`config.mk`:
```
export PLATFORM = ihp-sg13g2
export DESIGN_NAME = ff_bank_shift_flat
export DESIGN_NICKNAME = d
export VERILOG_FILES = /design/src/rtl/ff_bank_shift_if.sv /design/src/rtl/ff_bank_shift.sv /design/src/flat_wrapper.sv
export SDC_FILE = /design/constraint.sdc
export NUM_CORES = 1
export LEC_CHECK = 0
export BUFFER_PORTS_ARGS = -buffer_cell sg13g2_buf_2
export CORE_AREA = 35 35 129 151
export DETAILED_ROUTE_END_ITERATION = 12
export DIE_AREA = 0 0 164 186
export HOLD_SLACK_MARGIN = 0.08
export REMOVE_ABC_BUFFERS = 1
export SYNTH_ARGS = -nofsm -noshare
export SYNTH_HDL_FRONTEND = slang
export SYNTH_SLANG_ARGS = --single-unit
```
`constraint.sdc`:
```
create_clock -name clk -period 0.93 [get_ports clk]
set_input_delay 0.093 -clock clk [delete_from_list [all_inputs] [get_ports clk]]
set_output_delay 0.093 -clock clk [all_outputs]
set_load 0.02 [all_outputs]
```
`src/rtl/ff_bank_shift_if.sv`:
```
// Handshake-free control/data bundle for the ff_bank_shift register bank.
// master drives controls and data, slave (the bank) drives state and flags.
interface ff_bank_shift_if #(
  parameter int WIDTH = 8
);
  logic             en;
  logic [1:0]       mode;
  logic [WIDTH-1:0] D;
  logic             ser_in;
  logic [WIDTH-1:0] Q;
  logic [WIDTH-1:0] Qn;
  logic             ser_out;
  logic [WIDTH-1:0] rise;
  logic [WIDTH-1:0] fall;
  logic             changed;

  modport master (
    output en, mode, D, ser_in,
    input  Q, Qn, ser_out, rise, fall, changed
  );

  modport slave (
    input  en, mode, D, ser_in,
    output Q, Qn, ser_out, rise, fall, changed
  );
endinterface

```
`src/rtl/ff_bank_shift.sv`:
```
// WIDTH-bit register bank: hold / parallel load / shift left / shift right,
// with registered complement, serial tap and single-cycle per-bit edge flags.
module ff_bank_shift #(
  parameter int          WIDTH     = 8,
  parameter logic [31:0] RESET_VAL = 32'h0,
  parameter bit          MSB_FIRST = 1'b1
) (
  input  logic          clk,
  input  logic          rst,
  ff_bank_shift_if.slave bus
);

  localparam logic [WIDTH-1:0] RST_Q = RESET_VAL[WIDTH-1:0];

  typedef enum logic [1:0] {
    MODE_HOLD = 2'b00,
    MODE_LOAD = 2'b01,
    MODE_SHL  = 2'b10,
    MODE_SHR  = 2'b11
  } mode_e;

  logic [WIDTH-1:0] q_r;
  logic [WIDTH-1:0] qn_r;
  logic [WIDTH-1:0] rise_r;
  logic [WIDTH-1:0] fall_r;
  logic             changed_r;
  logic [WIDTH-1:0] nxt;

  always_comb begin
    nxt = q_r;
    case (mode_e'(bus.mode))
      MODE_HOLD: nxt = q_r;
      MODE_LOAD: nxt = bus.D;
      MODE_SHL:  nxt = {q_r[WIDTH-2:0], bus.ser_in};
      MODE_SHR:  nxt = {bus.ser_in, q_r[WIDTH-1:1]};
      default:   nxt = q_r;
    endcase
  end

  // Qn is its own flop so it never glitches relative to Q.
  always_ff @(posedge clk or posedge rst) begin
    if (rst) begin
      q_r       <= RST_Q;
      qn_r      <= ~RST_Q;
      rise_r    <= '0;
      fall_r    <= '0;
      changed_r <= 1'b0;
    end else if (bus.en) begin
      q_r       <= nxt;
      qn_r      <= ~nxt;
      rise_r    <= nxt & ~q_r;
      fall_r    <= ~nxt & q_r;
      changed_r <= |(nxt ^ q_r);
    end else begin
      rise_r    <= '0;
      fall_r    <= '0;
      changed_r <= 1'b0;
    end
  end

  assign bus.Q       = q_r;
  assign bus.Qn      = qn_r;
  assign bus.rise    = rise_r;
  assign bus.fall    = fall_r;
  assign bus.changed = changed_r;
  assign bus.ser_out = MSB_FIRST ? q_r[WIDTH-1] : q_r[0];

  mode_known_a: assert property (@(posedge clk) disable iff (rst)
    bus.en |-> !$isunknown(bus.mode));

endmodule
```
`src/flat_wrapper.sv`:
```
// flat-port wrapper written by rule: the top's interface ports become plain ports
module ff_bank_shift_flat 
#(
  parameter int          WIDTH     = 8,
  parameter logic [31:0] RESET_VAL = 32'h0,
  parameter bit          MSB_FIRST = 1'b1
)
  (clk, rst, bus_en, bus_mode, bus_D, bus_ser_in, bus_Q, bus_Qn, bus_ser_out, bus_rise, bus_fall, bus_changed);
  ff_bank_shift_if #(.WIDTH(WIDTH)) bus_i ();
  input  logic clk;
  input  logic rst;
  input wire logic [$bits(bus_i.en)-1:0] bus_en;
  input wire logic [$bits(bus_i.mode)-1:0] bus_mode;
  input wire logic [$bits(bus_i.D)-1:0] bus_D;
  input wire logic [$bits(bus_i.ser_in)-1:0] bus_ser_in;
  output wire logic [$bits(bus_i.Q)-1:0] bus_Q;
  output wire logic [$bits(bus_i.Qn)-1:0] bus_Qn;
  output wire logic [$bits(bus_i.ser_out)-1:0] bus_ser_out;
  output wire logic [$bits(bus_i.rise)-1:0] bus_rise;
  output wire logic [$bits(bus_i.fall)-1:0] bus_fall;
  output wire logic [$bits(bus_i.changed)-1:0] bus_changed;
  assign bus_i.en = bus_en;
  assign bus_i.mode = bus_mode;
  assign bus_i.D = bus_D;
  assign bus_i.ser_in = bus_ser_in;
  assign bus_Q = bus_i.Q;
  assign bus_Qn = bus_i.Qn;
  assign bus_ser_out = bus_i.ser_out;
  assign bus_rise = bus_i.rise;
  assign bus_fall = bus_i.fall;
  assign bus_changed = bus_i.changed;
  ff_bank_shift #(.WIDTH(WIDTH), .RESET_VAL(RESET_VAL), .MSB_FIRST(MSB_FIRST)) u_core (.clk(clk), .rst(rst), .bus(bus_i));
endmodule
```
==> metrics, run 1 <==
Yosys Warn Count 1; Initial Utilization 30.1%; Place WS -0.179 ns; f_max 905 MHz; CTS tree built; Cells after Synth 187; Worst-Margin Slew 0.240 ns; Hold WC Path Type input pin to register; DR WL/cell between 20 and 30 µm; share of layout cells above drive strength 1 26.4%; H-tree levels 3; most used cell along the critical path nand4_1; cells on worst reg2reg path 6; Reg area 1630 µm²; row count 29; top cells by area, synth dfrbpq_1, o21ai_1, nor2_1; Max Fanout on Critical Path 4; Design Power 3670 µW; Critical Path AT 1.21 ns; hold path startpoint bus_en; WL final 7900 µm; core area between 10,000 and 15,000 µm²; vias in the first global route ~1.7k; Tapcells 0; # DRC 0; Post-Syn Area 3080 µm²; via/cell ratio roughly 5.2; Rel. slew slack between 90% and 100%; dominant cell type by area after synthesis dfrbpq_1; setup ws final -0.175 ns; Worst setup EP type register; reg2reg setup slack -0.17 ns; Placer Congestion 0.509; outcome complete, but fails checks; hold endpoint u_core.bus.Q[2]$_DFFE_PP0P_; area of the multi-input gates 1210 µm²; WP buf/inv 0; Synth cell types 26; die area between 30,000 and 40,000 µm²; drt pass-1 iters 4; startpoint types register; Total GRT Usage 3.56%; clock skew 0.00553 ns; initial antenna violation count 0; Final nets ~320; pwr/cell area approximately 880 nW/µm²; pins over their slew limit 0; die width 164 µm; Num CTS Buffers 9; unrepaired setup endpoints after global routing true; GR Overflow Total 0; CP required 1.03 ns; area share of the largest cell type after synthesis between 50% and 60%; Worst R2R End u_core.bus.changed$_DFF_PP0_; vias between 1.5k and 2k; max-fanout violation count 0; crit path kind register to register; syn avg cell area 16.5 µm²; Detailed Route Iter0 Violations 50; sequential cell area fraction in the yosys report a little over half; crit-path cells nand2b_1, nand4_1, a22oi_1, nand4_1, nor4_2, a21oi_1; Clock Sinks 33; max-cap viol count 0; Final Hold Viols 0; final period utilization 119%; deepest clock path buffer count 2; clock root buffer buf_4; HPWL Detailed ~6400 µm; num ports 48; FF-to-FF Start u_core.bus.Q[2]$_DFFE_PP0P_; Final ANT Viol Nets 0; # fillers 688; Synth Register Bits 33; Crit path max-delay family simple AND/OR/NAND/NOR gates; failing checks negative setup slack; count of final setup violators 3; Leak roughly 0.4 µW; global-route wire length before repair 11,600 µm; IO buf count 47; Die Span Y 186 µm; biggest cell delay along the critical path 0.22 ns; Tmin final 1.10 ns; # diodes 0; clk slew on worst S/H paths 0.04 ns; Max IR drop VDD 4.70 mV; hold path depth 2; Layout area overhead 35.6%; worst skew pair latency 0.22 ns; Critical-path top delay cell nand4_1; largest net degree at the start of global routing 9
## cells in the final DEF (no fill, tap or decap)
cell type,synthesis,routed
nor2_1,30,30
dfrbpq_1,33,27
dfrbpq_2,0,6
mux2_1,6,6
nand2b_1,10,10
a21oi_1,5,3
inv_4,0,1
buf_4,0,10
nand4_1,3,3
nor4_2,0,1
mux2_2,1,1
a21oi_2,0,2
a221oi_1,1,1
inv_1,20,25
o21ai_1,30,30
xnor2_1,2,2
mux4_1,1,1
or3_1,4,4
inv_2,0,1
nand2b_2,1,1
buf_2,1,55
nor3_1,2,2
nor3_2,1,1
a22oi_1,2,2
nand3_1,4,4
buf_8,3,4
and2_1,4,4
buf_1,6,62
nand2_1,11,11
or2_1,4,4
## flip-flops by register name, summed over array words and instances (netlist names)
signal              count
u_core.bus.Qn           8
u_core.bus.fall         8
u_core.bus.Q            8
u_core.bus.changed      1
u_core.bus.rise         8
## final cells by class
class	instances	share of cell area, %
Inverter	20	2.78
Clock buffer	9	3.12
Clock inverter	7	0.911
Multi-Input combinational cell	123	29.0
Sequential cell	33	38.9
Timing Repair Buffer	122	25.3
## layer usage
layer,GRT usage (%),up-vias,wire [µm]
Metal1,-,892,-
Metal2,9.16,718,4360
Metal3,5.48,25,3350
Metal5,0,-,0
Metal4,0,0,184
## how the worst max path moves through the flow
stage | startpoint | to | cells past startpoint
after floorplan | u_core.bus.Q[7]$_DFFE_PP0P_ | u_core.bus.changed$_DFF_PP0_ | 6
after detailed placement | bus_mode[1] | u_core.bus.changed$_DFF_PP0_ | 8
after global placement | bus_mode[0] | u_core.bus.changed$_DFF_PP0_ | 7
after CTS | u_core.bus.Q[2]$_DFFE_PP0P_ | u_core.bus.changed$_DFF_PP0_ | 6
after global routing | u_core.bus.Q[2]$_DFFE_PP0P_ | u_core.bus.changed$_DFF_PP0_ | 6
final | u_core.bus.Q[2]$_DFFE_PP0P_ | u_core.bus.changed$_DFF_PP0_ | 6
## Yosys cell counts (all sizes together)
cell	instances
dfrbpq	33
nor2	30
o21ai	30
inv	20
buf	11
nand2	11
nand2b	11
mux2	7
a21oi	5
and2	4
nand3	4
or2	4
or3	4
nand4	3
nor3	3
a22oi	2
xnor2	2
a221oi	1
mux4	1
nor4	1
## logic make-up (layout without fill, tap and decap cells)
group                     Yosys count  in the layout  synth area share (%)
and+or+nand+nor                    75             75                  20.8
muxes                               8              8                  5.41
AOI/OAI and AO/OA                  38             38                  11.5
xor gates and xnor gates            2              2                 0.941
buffers and inverters              31            158                  9.00
DFF                                33             33                  52.4
## power breakdown
part	switching, µW	internal, µW
registers	45.3	2110
logic	440	356
clock network	347	376
total	832	2840
## stage by stage
stage          utilization, %  instances  TNS (ns)  area [µm²]  hold WS [ns]
2_1_floorplan               -        176    -0.104        2920         0.167
3_3_place_gp             38.2        294    -0.740        3920         0.281
3_5_place_dp             38.2        294     -1.36        3920         0.283
4_1_cts                  39.9        310    -0.101        4100         0.100
5_1_grt                  40.8        314    -0.755        4180        0.0964
6_report                 40.8        314    -0.187        4180         0.114
## repair_timing
action,CTS,global route
setup buffers,0,4
hold buffers,0,0
gates resized for setup,5,14
endpoints found under the setup margin,9,16
pin swaps,9,9
Power figures use the tool's default switching activity.
==> run 2: changes to the inputs <==
- CTS_BUF_LIST: not set -> sg13g2_buf_16
- GPL_ROUTABILITY_DRIVEN: not set -> 0
==> run 2 against run 1 <==
Compared with the run above: the run still ends with negative setup slack unresolved; clock-buffer cell count did not move; utilization is 2.9 points higher; sequential share of layout area fell by 2.6 points; critical path depth is the same; first-iteration DRC count rose by 16%; sequential power barely moved; fmax fell by 0.37%; wire length rose by 0.70%; critical path type unchanged; critical endpoint unchanged; largest cell class unchanged; highest routed layer unchanged.
==> metrics, run 2 (synthesis gave the netlist of run 1 again) <==
Initial Utilization between 30% and 40%; num ports 48; Num CTS Buffers 9; Max Fanout on Critical Path 5; DP Area 3920 µm²; clk slew on worst S/H paths around 0.02 ns; setup TNS -0.180 ns; core area 10,300 µm²; outcome complete, but fails checks; # diodes 0; # DRC 0; Detailed Route Iter0 Violations 58; share of layout cells above drive strength 1 26.4%; Worst setup EP type register; cells on worst reg2reg path 6; pins over their slew limit 0; vias 1,640; HPWL Detailed 6380 µm; Critical Path AT between 1 and 1.5 ns; WL final 7950 µm; Clock Sinks 33; FF-to-FF Start u_core.bus.Q[1]$_DFFE_PP0P_; failing checks negative setup slack; Die Span Y about 190 µm; vias in the first global route 1,717; CP required 0.97 ns; leading cell types in the layout, fill and taps excluded buf_1, buf_2, nor2_1, o21ai_1, dfrbpq_1; max-fanout violation count 0; Max IR drop VDD 6.24 mV; worst skew pair latency roughly 0.16 ns; WL Metal3 3410 µm; WP buf/inv 0; Final nets roughly 320; Crit path max-delay family simple AND/OR/NAND/NOR gates; die width 164 µm; f_max around 900 MHz; Metal4 WL post-DR ~150 µm; die area 30,500 µm²; deepest clock path buffer count 2; largest net degree at the start of global routing 9; clock skew 0.000971 ns; Rel. slew slack 90.3%; IO buf count 47; H-tree levels 3; Metal2 Wirelength 4400 µm; Max Used Layer Metal4; post-route cell area approximately 4500 µm²; drt pass-1 iters 4; Fin Hold WS 0.179 ns; Leak 0.387 µW; Tapcells 0; global-route wire length before repair 11,700 µm; CTS tree built; CP startpoint u_core.bus.Q[1]$_DFFE_PP0P_; startpoint types register; CP Depth 6; biggest cell delay along the critical path 0.22 ns; row count 29; Finished Core Util 43.7%; Tmin final 1.11 ns; crit path kind register to register; Layout area overhead 45.3%; unrepaired setup endpoints after global routing true; pwr/cell area 1100 nW/µm²; GR Overflow Total 0; final period utilization 119%; Critical-path top delay cell nand4_1; Total GRT Usage 3.60%; initial antenna violation count 0; via/cell ratio 5.22; crit-path cells mux2_1, nor2_1, o21ai_1, nand4_1, nor4_2, a21oi_1; hold path depth 2; Hold WC Path Type input pin to register; Worst-Margin Slew 0.244 ns; DR WL/cell 25.3 µm; Final Hold Viols 0; most common cell after layout, fill and taps aside buf_1; clock root buffer buf_16; Final ANT Viol Nets 0; count of final setup violators 2; setup ws final -0.179 ns; hold path startpoint bus_en; max-cap viol count 0
==> run 2: power by group <==
group	internal (µW)	switching (µW)
Clock	1420	522
Combinational	366	446
Sequential	2120	46.1
==> run 2: worst reg2reg max path: stages, from the launching register on <==
cell and delay (ns):
dfrbpq_2 0.21, mux2_1 0.12, nor2_1 0.06, o21ai_1 0.13, nand4_1 0.22, nor4_2 0.15, a21oi_1 0.09
==> run 2: final cells by class <==
type | instances | area, µm²
inverter | 20 | 123
sequential | 33 | 1630
clock inverter | 7 | 38.1
clock buffer | 9 | 408
fill | 660 | 5780
timing repair buffer | 122 | 1070
multi-input combinational | 123 | 1210
==> run 2: worst paths after layout <==
| kind | to | slack [ns] |
|---|---|---|
| setup reg to reg | u_core.bus.changed$_DFF_PP0_ | -0.18 |
| min in group asynchronous | u_core.bus.rise[4]$_DFF_PP0_ | 0.25 |
| setup / recovery | u_core.bus.changed$_DFF_PP0_ | -0.18 |
| hold reg to reg | u_core.bus.Qn[2]$_DFFE_PP1P_ | 0.29 |
| max in group asynchronous | u_core.bus.Qn[0]$_DFFE_PP1P_ | 0.37 |
| hold / removal | u_core.bus.Q[2]$_DFFE_PP0P_ | 0.18 |
==> run 2: through the flow <==
stage / total power, µW / instances / setup slack, ns
finish: 4920 / 314 / -0.179
global route: 5110 / 314 / -0.256
CTS: 4910 / 310 / -0.0996
detailed placement: 2930 / 294 / -0.179
global placement: 2920 / 294 / -0.172
floorplan: 2530 / 176 / -0.104
==> run 2: layer usage <==
layer / vias to the layer above / track usage, %
Metal3: 27 / 5.55
Metal2: 724 / 9.26
Metal5: - / 0
Metal1: 889 / -
Metal4: 0 / 0
==> run 2: timing repair <==
action,4_1_cts,5_1_grt
setup buffers,0,4
pin swaps,9,9
endpoints found under the setup margin,6,15
hold buffers,0,0
gates resized for setup,4,17
==> run 3: changes to the inputs <==
- BUFFER_PORTS_ARGS: -buffer_cell sg13g2_buf_2 -> -buffer_cell sg13g2_buf_4
==> run 3 against run 2 <==
Compared with the run above: the flow still finishes with violations (negative setup slack); utilization increased by 3.0 points; wire length is 0.74% higher; non-clock buffer count grew 6; combinational power up 12%; largest cell class unchanged; flip-flop and latch count unchanged; critical path depth is the same; power is 2.1% higher; highest routed layer unchanged.
==> metrics, run 3 (synthesis gave the netlist of run 1 again) <==
outcome complete, but fails checks; failing checks negative setup slack; max-fanout violation count 0; WP buf/inv 0; pwr/cell area 1050 nW/µm²; Die Span Y 186 µm; Detailed Route Iter0 Violations between 80 and 90; Critical-path top delay cell dfrbpq_2; Post-CTS Hold Fix Bufs 0; row count 29; deepest clock path buffer count 2; vias between 1.5k and 2k; WL final between 8000 and 9000 µm; count of final setup violators 3; Rel. slew slack 93.0%; biggest cell delay along the critical path 0.21 ns; reg2reg setup slack -0.17 ns; Design Power 5020 µW; max-cap viol count 0; crit-path cells mux2_1, nor2_2, o21ai_1, nand4_1, nor4_1, a21oi_1; unrepaired setup endpoints after global routing true; via/cell ratio 5.32; startpoint types register; leading cell types in the layout, fill and taps excluded buf_1, buf_4, o21ai_1; largest net degree at the start of global routing 9; GR Overflow Total 0; # diodes 0; f_max 905 MHz; Max Fanout on Critical Path 5; # DRC 0; IO buf count 47; Final nets 329; vias in the first global route 1,741; setup ws final -0.175 ns; Clock Sinks 33; crit path kind register to register; DR WL/cell 25.0 µm; num ports 48; share of layout cells above drive strength 1 ~29%; # fillers 628; CP required between 0.9 and 1 ns; final period utilization 119%; Final ANT Viol Nets 0; global-route wire length before repair 11,700 µm; clock skew 0.00282 ns; pins over their slew limit 0; Crit path max-delay family simple AND/OR/NAND/NOR gates; Worst setup EP type register; Tmin final 1.10 ns; drt pass-1 iters 4; H-tree levels 3; Tapcells 0; Num CTS Buffers 9; die width 164 µm; Max IR drop VDD 9.80 mV; worst skew pair latency 0.16 ns; Total GRT Usage 3.64%; Final Hold Viols 0; HPWL Detailed 6380 µm; clk slew on worst S/H paths 0.02 ns; initial antenna violation count 0; Finished Core Util 46.6%; CTS tree built; Critical Path AT 1.14 ns; Metal4 WL post-DR 320 µm; Hold WC Path Type input pin to register; die area 30,500 µm²; Leak 0.378 µW; WL Metal3 3510 µm; Place WS -0.228 ns; Metal2 Wirelength 4190 µm; Worst-Margin Slew 0.174 ns; core area between 10,000 and 15,000 µm²; Layout area overhead 55.2%; Initial Utilization 30.1%; most common cell after layout, fill and taps aside buf_1; clock root buffer buf_16
## run 3: changes by cell type in the layout (fill, tap and decap cells not counted), moves of 2 or more
cell / delta
buf_1: +3
nor2_1: -4
buf_2: -44
buf_4: +48
inv_4: +2
nor2_2: +4
## run 3: where the power goes
part	switching [µW]	internal (µW)
registers	54.8	2120
clock network	516	1420
logic	453	459
total	1020	4000
## run 3: path summary, 6_finish.rpt
check                                             start                      endpoint  depth (start not counted)
max in group asynchronous                           rst  u_core.bus.rise[0]$_DFF_PP0_                          4
hold reg to reg            u_core.bus.Qn[5]$_DFFE_PP1P_  u_core.bus.Qn[5]$_DFFE_PP1P_                          2
setup reg to reg            u_core.bus.Q[1]$_DFFE_PP0P_  u_core.bus.changed$_DFF_PP0_                          6
hold / removal                                   bus_en  u_core.bus.Qn[1]$_DFFE_PP1P_                          2
min in group asynchronous                           rst  u_core.bus.rise[4]$_DFF_PP0_                          2
setup / recovery            u_core.bus.Q[1]$_DFFE_PP0P_  u_core.bus.changed$_DFF_PP0_                          6
## run 3: stage by stage
step / std cells / area [µm²] / hold slack [ns] / TNS [ns]
5_1_grt: 320 / 4790 / 0.138 / -0.817
3_5_place_dp: 290 / 4120 / 0.290 / -1.59
6_report: 320 / 4790 / 0.131 / -0.188
4_1_cts: 311 / 4630 / 0.125 / -0.0706
2_1_floorplan: 176 / 2920 / 0.167 / -0.104
3_3_place_gp: 290 / 4120 / 0.288 / -1.16
## run 3: cell type report
cell class | count | area [µm²] | share of cell area, %
Timing Repair Buffer | 128 | 1370 | 28.6
Clock buffer | 9 | 408 | 8.53
Clock inverter | 7 | 38.1 | 0.796
Multi-Input combinational cell | 123 | 1220 | 25.5
Inverter | 20 | 122 | 2.54
Sequential cell | 33 | 1630 | 34.0
## run 3: per-layer routing
layer,share of wire (%),GRT usage [%]
Metal5,0,0
Metal4,4.0,0.0736
Metal3,44,5.77
Metal2,52,9.07
## run 3: what timing repair did
| action | 4_1_cts | 5_1_grt |
|---|---|---|
| pin swaps | 10 | 18 |
| setup buffers | 5 | 11 |
| hold endpoints to repair | 0 | 0 |
| endpoints found under the setup margin | 8 | 20 |
| resized for setup | 8 | 23 |
## run 3: worst reg2reg max path, delay by kind of cell (launching register included)
kind	cells	stage delay, ns
and+or+nand+nor	3	0.42
DFF	1	0.21
AOI/OAI and AO/OA	2	0.22
muxes	1	0.13
